--- src/rtl/dsp_decimator.sv ---
// ---------------------------------------------------------------------------
// dsp_decimator
//
// Purpose:
//   Decimates a stream of FIR output samples by DECIM and queues each result
//   in a small output FIFO with a valid/ready read side. The input side has
//   no backpressure. When the FIFO is full and nothing is read on the same
//   edge, a new result is dropped and a sticky overflow flag is set.
//
// Build option:
//   DSP_DECIM_AVG_EN  defined     -> the result is the truncated mean of the
//                                    DECIM samples in a group.
//                     not defined -> the result is the last sample of each
//                                    group. No accumulator is built.
//
// Parameters:
//   DATA_WIDTH  sample width (unsigned)
//   DECIM       decimation ratio (power of two, >= 2)
//   FIFO_DEPTH  output FIFO entries (power of two, >= 2)
//
// Ports:
//   clk         clock; all state changes on the rising edge
//   rst         asynchronous active-high reset
//   in_valid    in_data carries a sample this cycle
//   in_data     input sample
//   out_valid   out_data holds the FIFO head
//   out_ready   consumer takes the head when out_valid is also high
//   out_data    FIFO head (zero while the FIFO is empty)
//   fifo_level  current FIFO occupancy
//   overflow    sticky: a decimated result was dropped (cleared by rst only)
// ---------------------------------------------------------------------------
module dsp_decimator #(
  parameter int DATA_WIDTH = 16,
  parameter int DECIM      = 4,
  parameter int FIFO_DEPTH = 4
) (
  input  logic                          clk,
  input  logic                          rst,
  input  logic                          in_valid,
  input  logic [DATA_WIDTH-1:0]         in_data,
  output logic                          out_valid,
  input  logic                          out_ready,
  output logic [DATA_WIDTH-1:0]         out_data,
  output logic [$clog2(FIFO_DEPTH):0]   fifo_level,
  output logic                          overflow
);

  localparam int PHASE_W = $clog2(DECIM);
  localparam int PTR_W   = $clog2(FIFO_DEPTH);
  localparam int LVL_W   = PTR_W + 1;

  // -------------------------------------------------------------------------
  // Phase counter: counts accepted samples only, wraps at DECIM-1.
  // -------------------------------------------------------------------------
  logic [PHASE_W-1:0] phase;
  logic               phase_last;
  logic               group_done;

  assign phase_last = (phase == PHASE_W'(DECIM - 1));
  assign group_done = in_valid && phase_last;

  always_ff @(posedge clk or posedge rst) begin
    if (rst) begin
      phase <= '0;
    end else if (in_valid) begin
      phase <= phase_last ? '0 : phase + PHASE_W'(1);
    end
  end

  // -------------------------------------------------------------------------
  // Result computation.
  // -------------------------------------------------------------------------
  logic [DATA_WIDTH-1:0] result;

`ifdef DSP_DECIM_AVG_EN
  localparam int ACC_W = DATA_WIDTH + PHASE_W;

  logic [ACC_W-1:0] acc;
  logic [ACC_W-1:0] acc_sum;

  // acc_sum includes the current sample, so on the last sample of a group it
  // is already the full group sum; the accumulator wide enough never wraps.
  assign acc_sum = acc + ACC_W'(in_data);
  // Dividing by a power of two is just dropping the low bits (truncation).
  assign result  = acc_sum[ACC_W-1:PHASE_W];

  always_ff @(posedge clk or posedge rst) begin
    if (rst) begin
      acc <= '0;
    end else if (in_valid) begin
      acc <= group_done ? '0 : acc_sum;
    end
  end
`else
  assign result = in_data;
`endif

  // -------------------------------------------------------------------------
  // Output FIFO.
  // -------------------------------------------------------------------------
  logic [DATA_WIDTH-1:0] mem [FIFO_DEPTH];
  logic [PTR_W-1:0]      wr_ptr;
  logic [PTR_W-1:0]      rd_ptr;
  logic [LVL_W-1:0]      level;
  logic                  full;
  logic                  push;
  logic                  pop;
  logic                  drop;

  assign full      = (level == LVL_W'(FIFO_DEPTH));
  assign out_valid = (level != '0);
  assign pop       = out_valid && out_ready;
  // A same-edge pop frees a slot, so a full FIFO can still accept the push.
  assign push      = group_done && (!full || pop);
  assign drop      = group_done && full && !pop;

  // Storage has no reset: out_data is forced to zero while empty, so stale
  // contents are never visible.
  always_ff @(posedge clk) begin
    if (push) begin
      mem[wr_ptr] <= result;
    end
  end

  // Pointers are PTR_W bits wide and FIFO_DEPTH is a power of two, so the
  // natural binary wrap is the modulo-FIFO_DEPTH wrap.
  always_ff @(posedge clk or posedge rst) begin
    if (rst) begin
      wr_ptr <= '0;
      rd_ptr <= '0;
      level  <= '0;
    end else begin
      if (push) begin
        wr_ptr <= wr_ptr + PTR_W'(1);
      end
      if (pop) begin
        rd_ptr <= rd_ptr + PTR_W'(1);
      end
      case ({push, pop})
        2'b10:   level <= level + LVL_W'(1);
        2'b01:   level <= level - LVL_W'(1);
        default: level <= level;
      endcase
    end
  end

  always_ff @(posedge clk or posedge rst) begin
    if (rst) begin
      overflow <= 1'b0;
    end else if (drop) begin
      overflow <= 1'b1;
    end
  end

  assign out_data   = out_valid ? mem[rd_ptr] : '0;
  assign fifo_level = level;

endmodule

--- config.mk ---
export PLATFORM = ihp-sg13g2
export DESIGN_NAME = dsp_decimator
export DESIGN_NICKNAME = d
export VERILOG_FILES = /design/src/rtl/dsp_decimator.sv
export SDC_FILE = /design/constraint.sdc
export NUM_CORES = 1
export LEC_CHECK = 0
export BUFFER_PORTS_ARGS = -buffer_cell sg13g2_buf_2
export CAP_MARGIN = 10
export CORE_ASPECT_RATIO = 0.5
export CORE_UTILIZATION = 50
export CTS_CLUSTER_DIAMETER = 200
export DETAILED_ROUTE_END_ITERATION = 10
export PLACE_DENSITY_LB_ADDON = 0.3
export SLEW_MARGIN = 20
export SYNTH_ARGS = -nofsm -noshare
export SYNTH_HDL_FRONTEND = slang
export SYNTH_SLANG_ARGS = --single-unit
export TNS_END_PERCENT = 1
--- constraint.sdc ---
create_clock -name clk -period 2.95 [get_ports clk]
set_clock_uncertainty 0.2 [all_clocks]
set_input_delay 0.7375 -clock clk [delete_from_list [all_inputs] [get_ports clk]]
set_output_delay 0.7375 -clock clk [all_outputs]
set_load 0.02 [all_outputs]
==> load_flow_metrics.sql, run 1 <==
INSERT INTO impl_metrics (metric_group, metric, value, unit) VALUES
('timing', 'final.setup.worst_slack', '0.538', 'ns'),
('timing', 'final_min_period_over_clock_period', '81.7', '%'),
('outcome', 'status', 'finished, violations left', ''),
('finish', 'mostFrequentLayoutCell', 'sg13g2_dfrbpq_1', ''),
('placed_design', 'post-place-ws', '0.805', 'ns'),
('timing', 'report.final.setup_viol', '0', ''),
('timing', 'fin_setup_tns', '0', 'ns'),
('worst_setup_path', 'startpoint_type', 'flip-flop', ''),
('logic_synthesis', 'synth_ff_type', 'sg13g2_dfrbpq_1', ''),
('timing', 'transition_time_of_the_tightest_slew_check_pin', '0.457', 'ns'),
('placed_design', 'dpl-instance-area', '0.00698', 'mm²'),
('die', 'dieHeight', '114', 'µm'),
('die', 'tapCellCount', '0', ''),
('logic_synthesis', 'synth_compound_area_share', '1.31', '%'),
('die', 'floorplan.core_area', '0.0119', 'mm²'),
('clock_network', 'root_buffer', 'sg13g2_buf_8', ''),
('detailed_routing', 'drtIter0Drc', '82', ''),
('logic_synthesis', 'synth.area.mux_share', '29.1', '%'),
('detailed_routing', 'final_antenna_net_count', '0', ''),
('grt', 'antenna_found_initial', '0', ''),
('logic_synthesis', 'simple_gate_fraction_of_synth_area', '6.14', '%'),
('timing', 'timing.max_slew.rel_slack', '81.8', '%'),
('outcome', 'violations', 'max-fanout violations', ''),
('finish', 'area_growth', '24.6', '%'),
('finish', 'share_of_final_layout_standard_cells_stronger_than_drive_strength_1', '20.7', '%'),
('logic_synthesis', 'synth_xor_xnor_area_share', '1.63', '%'),
('placed_design', 'dp_hpwl', '7640', 'µm'),
('placed_design', 'post_placement_cell_count', '335', ''),
('logic_synthesis', 'synth_seq_cells', '74', ''),
('clock_network', 'cts_resized', '0', ''),
('logic_synthesis', 'synth_sequential_area_ratio', '58.2', '%'),
('worst_setup_path', 'path_max_fanout', '8', ''),
('die', 'boundaryPins', '41', ''),
('timing', 'layout_min_cycle_time', '2.41', 'ns'),
('worst_setup_path', 'required_time_at_the_worst_slack_endpoint', '2.01', 'ns'),
('grt', 'first_global_vias', '2235', ''),
('grt', 'grt_start_max_net_pins', '17', ''),
('worst_setup_path', 'critical_path_class', 'flip-flop to output pin', ''),
('finish', 'layout.cells.most_common_list', '74 x sg13g2_dfrbpq_1, 64 x sg13g2_tiehi, 52 x sg13g2_mux2_1, 40 x sg13g2_buf_2, 18 x sg13g2_buf_1', ''),
('finish', 'num-fill-cells', '527', ''),
('clock_network', 'worst_path_clk_slew', '0.03', 'ns'),
('clock_network', 'tritoncts', 'built', ''),
('clock_network', 'clk_latency', '0.29', 'ns'),
('finish', 'diodes', '0', ''),
('finish', 'design.final.nets', '374', ''),
('placed_design', 'place.gp.congestion', '0.483', ''),
('detailed_routing', 'routed_via_density', '5.69', ''),
('die', 'die-area', '0.0220', 'mm²'),
('die', 'initial_utilization', '52.3', '%'),
('timing', 'report.final.hold_viol_count', '0', ''),
('logic_synthesis', 'syn-cell-area', '0.00623', 'mm²'),
('grt', 'gr-total-overflow', '0', ''),
('logic_synthesis', 'synthesis.instances', '229', ''),
('clock_network', 'h-tree-depth', '4', ''),
('logic_synthesis', 'number_of_warnings_reported_in_the_yosys_synthesis_log', '1', ''),
('detailed_routing', 'wirelength', '10200', 'µm'),
('finish', 'post_route_cell_area', '0.00777', 'mm²'),
('clock_network', 'numClockSinks', '74', ''),
('clock_network', 'numCtsBuffers', '17', ''),
('timing', 'finalMaxSlewViolations', '0', ''),
('timing', 'rsz0062_at_grt', 'no', ''),
('detailed_routing', 'per_cell_routed_wire_length', '28.4', 'µm'),
('finish', 'final_util', '65.2', '%'),
('die', 'rows', '20', ''),
('timing', 'max_fanout_violation_count', '1', ''),
('worst_setup_path', 'endpoint_kind', 'output pin', ''),
('grt', 'grt_usage', '6.73', '%'),
('timing', 'fmax', '415', 'MHz'),
('power_and_ir_drop', 'power.density_cell_area', '562', 'mW/mm²'),
('hold_path', 'worst_hold_path_type', 'flip-flop to flip-flop', ''),
('finish', 'multi_input_area', '0.00238', 'mm²');
-- sequential cells by signal, summed over array words and instances (netlist names) --
name        count
mem            64
fifo_level      3
wr_ptr          2
overflow        1
rd_ptr          2
phase           2
-- worst max-delay path, cell delays in order (launching register included) --
cell             delay [ns]
sg13g2_dfrbpq_1        0.24
sg13g2_buf_1           0.40
sg13g2_mux4_1          0.33
sg13g2_and2_1          0.10
sg13g2_buf_2           0.11
-- synthesized netlist by cell type, types with 5 or more instances --
| cell type | instances | share of area, % |
|---|---|---|
| sg13g2_nand2_1 | 5 | 0.58 |
| sg13g2_mux2_1 | 52 | 15 |
| sg13g2_buf_2 | 5 | 0.73 |
| sg13g2_mux2_2 | 13 | 4.2 |
| sg13g2_dfrbpq_1 | 74 | 58 |
| sg13g2_xnor2_1 | 6 | 1.4 |
| sg13g2_nand3_1 | 6 | 0.87 |
| sg13g2_and2_1 | 17 | 2.5 |
| sg13g2_mux4_1 | 16 | 9.8 |
-- power by group --
group / total, mW / switching, mW / internal (mW)
logic: 1.02 / 0.386 / 0.635
registers: 2.19 / 0.183 / 2.01
clock network: 1.15 / 0.330 / 0.816
-- metrics by stage --
step                      power, mW  hold slack (ns)
after floorplan                2.97           0.0586
after global placement         3.19           0.0719
after detailed placement       3.24           0.0793
after CTS                      4.40           0.0843
after global routing           4.55           0.0996
final                          4.36           0.0819
-- logic make-up (layout without fill, tap and decap cells) --
logic type                count (synthesis)  after routing
xor gates and xnor gates                  7              7
muxes                                    81             81
DFF                                      74             74
and+or+nand+nor                          39             39
other                                     1             64
AOI/OAI and AO/OA                         8              8
buffers and inverters                    19             85
-- layer usage --
metal / share of wire [%] / wire length [µm] / track usage, %
Metal5: 0 / 0 / 0
Metal4: 1.2 / 123 / 0
Metal3: 45 / 4610 / 11.3
Metal2: 53 / 5420 / 16.2
-- layout make-up --
type | instances | share of cell area (%)
clock buffer | 17 | 9.65
sequential | 74 | 46.7
clock inverter | 6 | 0.421
tie | 64 | 5.98
timing repair buffer | 58 | 6.36
multi-input combinational | 135 | 30.6
inverter | 4 | 0.280
-- path summary, 6_finish.rpt --
check / startpoint / end / slack, ns / depth (start not counted)
worst max-delay path: rd_ptr[0] / out_data[15] / 0.54 / 4
max in group asynchronous: rst / fifo_level[1] / 1.78 / 3
min in group asynchronous: rst / wr_ptr[0] / 0.53 / 2
worst max register to register: fifo_level[2] / mem[0][5] / 1.38 / 5
worst min register to register: phase[0] / phase[0] / 0.08 / 1
worst min-delay path: phase[0] / phase[0] / 0.08 / 1
Note: power is estimated with default switching activity, not from simulation.
==> inputs of run 2 (changes only) <==
ABC_AREA = 1   (was not set)
clock period = 2.33 ns   (was 2.95 ns; I/O delays follow)
==> run 2 against run 1 <==
Worst hold slack better by 0.0032 ns. Final cell count increased by 52%. The flow still finishes with violations (max-fanout violations). Sequential share of layout area down 1.9 points. Critical path type unchanged. Critical endpoint is now out_data[2].
==> load_flow_metrics.sql, run 2 <==
INSERT INTO impl_metrics (metric_group, metric, value, unit) VALUES
('die', 'die-area', '0.0224', 'mm²'),
('placed_design', 'post-place-ws', '0.304', 'ns'),
('grt', 'first_global_vias', '2930', ''),
('detailed_routing', 'route.metal3.wl', '5020', 'µm'),
('finish', 'design.final.nets', '560', ''),
('timing', 'fin_setup_tns', '0', 'ns'),
('timing', 'hold-worst-slack', '0.0850', 'ns'),
('detailed_routing', 'metal2_length', '5870', 'µm'),
('finish', 'layout.cells.most_common_list', '82 x sg13g2_o21ai_1, 76 x sg13g2_nand2_1, 74 x sg13g2_dfrbpq_1, 64 x sg13g2_tiehi, 50 x sg13g2_inv_1', ''),
('detailed_routing', 'per_cell_routed_wire_length', '20.3', 'µm'),
('detailed_routing', 'routed_via_density', '5.17', ''),
('hold_path', 'worst_hold_path_type', 'flip-flop to flip-flop', ''),
('logic_synthesis', 'number_of_warnings_reported_in_the_yosys_synthesis_log', '1', ''),
('logic_synthesis', 'synth_ff_type', 'sg13g2_dfrbpq_1', ''),
('clock_network', 'post-cts-setup-buffer-count', '0', ''),
('worst_setup_path', 'reg2reg_to', 'mem[0][15]', ''),
('detailed_routing', 'first_pass_iters', '5', ''),
('timing', 'finalMaxSlewViolations', '0', ''),
('logic_synthesis', 'synthTopCellsByArea', 'sg13g2_dfrbpq_1 57%, sg13g2_o21ai_1 12%, sg13g2_nand2_1 8.6%', ''),
('detailed_routing', 'drtIter0Drc', '104', ''),
('detailed_routing', 'wl_metal4', '166', 'µm'),
('logic_synthesis', 'post-synth-top-area-fraction', '56.8', '%'),
('clock_network', 'h-tree-depth', '4', ''),
('timing', 'report.final.setup_viol', '0', ''),
('finish', 'num-fill-cells', '588', ''),
('hold_path', 'worst_hold_startpoint', 'overflow', ''),
('logic_synthesis', 'synth_top_area_cell', 'sg13g2_dfrbpq_1', ''),
('grt', 'antenna_found_initial', '0', ''),
('finish', 'final_cell_count_no_fill', '544', ''),
('worst_setup_path', 'reg2reg_slack', '0.71', 'ns'),
('finish', 'mostFrequentLayoutCell', 'sg13g2_o21ai_1', ''),
('logic_synthesis', 'synth_top_cells_by_count', '82 x sg13g2_o21ai_1, 76 x sg13g2_nand2_1, 74 x sg13g2_dfrbpq_1, 44 x sg13g2_inv_1, 33 x sg13g2_a21oi_1', ''),
('finish', 'diodes', '0', ''),
('worst_setup_path', 'critical_path_class', 'flip-flop to output pin', ''),
('grt', 'first_pass_grt_wire_length', '18000', 'µm'),
('clock_network', 'count_of_hold_buffers_inserted_by_post_cts_repair', '0', ''),
('die', 'die_width', '195', 'µm'),
('worst_setup_path', 'startpoint_type', 'flip-flop', ''),
('die', 'rows', '20', ''),
('worst_setup_path', 'rr_worst_depth', '6', ''),
('worst_setup_path', 'path_max_fanout', '7', ''),
('clock_network', 'tritoncts', 'built', ''),
('finish', 'area_growth', '26.8', '%'),
('power_and_ir_drop', 'power.density_cell_area', '711', 'mW/mm²'),
('clock_network', 'root_buffer', 'sg13g2_buf_8', ''),
('finish', 'final_util', '67.1', '%'),
('worst_setup_path', 'critical_path.reg2reg.startpoint', 'phase[0]', ''),
('logic_synthesis', 'avgSynthCellArea', '15.8', 'µm²'),
('placed_design', 'post_placement_cell_count', '521', ''),
('grt', 'grt_usage', '7.08', '%'),
('finish', 'number_of_flip_flops_in_the_largest_register', '64', ''),
('detailed_routing', 'wirelength', '11100', 'µm'),
('timing', 'final.setup.worst_slack', '0.178', 'ns'),
('clock_network', 'clockBufferDepth', '2', ''),
('detailed_routing', 'final_antenna_net_count', '0', ''),
('timing', 'fmax', '465', 'MHz'),
('clock_network', 'worst_path_clk_slew', '0.03', 'ns'),
('detailed_routing', 'top_signal_layer_used', 'Metal4', ''),
('finish', 'multi_input_area', '0.00227', 'mm²'),
('detailed_routing', 'drcViolationCount', '0', ''),
('placed_design', 'place.port_buffers', '40', ''),
('outcome', 'status', 'finished, violations left', ''),
('die', 'tapCellCount', '0', ''),
('finish', 'layout.area.seq', '0.00363', 'mm²'),
('timing', 'timing.max_slew.rel_slack', '86.6', '%'),
('clock_network', 'numClockSinks', '74', ''),
('clock_network', 'clk_latency', '0.29', 'ns'),
('finish', 'max_flop_register', 'mem', ''),
('detailed_routing', 'via_count', '2813', ''),
('timing', 'final_min_period_over_clock_period', '92.3', '%'),
('logic_synthesis', 'synth_sequential_area_ratio', '56.8', '%'),
('die', 'boundaryPins', '41', ''),
('clock_network', 'cts_resized', '0', ''),
('timing', 'max_fanout_violation_count', '1', ''),
('logic_synthesis', 'syn-cell-area', '0.00638', 'mm²'),
('worst_setup_path', 'required_time_at_the_worst_slack_endpoint', '1.55', 'ns'),
('timing', 'rsz0062_at_grt', 'no', ''),
('clock_network', 'numCtsBuffers', '17', ''),
('die', 'dieHeight', '115', 'µm'),
('logic_synthesis', 'synth_seq_cells', '74', ''),
('worst_setup_path', 'endpoint_kind', 'output pin', ''),
('power_and_ir_drop', 'max-vdd-ir-drop', '8.84', 'mV'),
('hold_path', 'min_to', 'overflow', ''),
('hold_path', 'whs_path_depth', '2', ''),
('logic_synthesis', 'synthesis.instances', '405', ''),
('timing', 'transition_time_of_the_tightest_slew_check_pin', '0.337', 'ns'),
('die', 'floorplan.core_area', '0.0120', 'mm²'),
('die', 'initial_utilization', '53.0', '%'),
('placed_design', 'dp_hpwl', '8350', 'µm'),
('grt', 'gr-total-overflow', '0', ''),
('timing', 'report.final.hold_viol_count', '0', ''),
('logic_synthesis', 'yosysMostFrequentCell', 'sg13g2_o21ai_1', ''),
('worst_setup_path', 'worstPathArrival', '1.37', 'ns'),
('power_and_ir_drop', 'total_leakage_power', '302', 'nW'),
('outcome', 'violations', 'max-fanout violations', ''),
('flow_run', 'max_cap_violations', '0', ''),
('placed_design', 'place.gp.congestion', '0.471', ''),
('finish', 'share_of_final_layout_standard_cells_stronger_than_drive_strength_1', '13.6', '%'),
('grt', 'grt_start_max_net_pins', '17', ''),
('timing', 'layout_min_cycle_time', '2.15', 'ns'),
('logic_synthesis', 'synth_cell_types', '18', '');
## run 2: final cells by class
type | instances | share of cell area [%]
Timing Repair Buffer | 78 | 8.73
Inverter | 44 | 2.96
Multi-Input combinational cell | 261 | 28.1
Tie cell | 64 | 5.74
Clock buffer | 17 | 9.26
Clock inverter | 6 | 0.404
Sequential cell | 74 | 44.8
## run 2: cells by family after synthesis
kind of cell	count (synthesis)	share of synthesized area (%)
AND/OR/NAND/NOR	138	17.4
AO/OA/AOI/OAI	116	16.6
flip-flops	74	56.8
buffers and inverters	69	7.45
XOR/XNOR	7	1.59
other	1	0.114
## run 2: how the worst max path moves through the flow
stage                        from      endpoint  slack (ns)
floorplan           fifo_level[0]  out_data[10]        0.49
global placement         in_valid    mem[0][10]        0.33
detailed placement       in_valid    mem[0][15]        0.30
CTS                 fifo_level[0]   out_data[8]        0.13
global route        fifo_level[0]   out_data[2]        0.04
finish              fifo_level[0]   out_data[2]        0.18
## run 2: stage by stage
step                instance area (µm²)  power (mW)
floorplan                          6840        3.77
global placement                   7300        4.28
detailed placement                 7300        4.33
CTS                                8090        5.80
global route                       8090        6.09
finish                             8090        5.75
## run 2: power breakdown
part	total, mW	switching (mW)	internal, mW
registers	2.72	0.197	2.52
logic	1.60	0.948	0.649
clock network	1.44	0.410	1.03
## run 2: layer usage
layer	vias to the layer above	GRT usage, %
Metal1	1584	-
Metal2	1191	18.0
Metal3	38	11.3
Metal4	0	0
Metal5	-	0
## run 2: worst max-delay path, cell delays in order, from the launching register on
cell             delay (ns)
sg13g2_dfrbpq_1        0.20
sg13g2_nor2_1          0.19
sg13g2_nand2_1         0.20
sg13g2_inv_1           0.11
sg13g2_buf_1           0.20
sg13g2_a21oi_1         0.07
sg13g2_buf_2           0.11
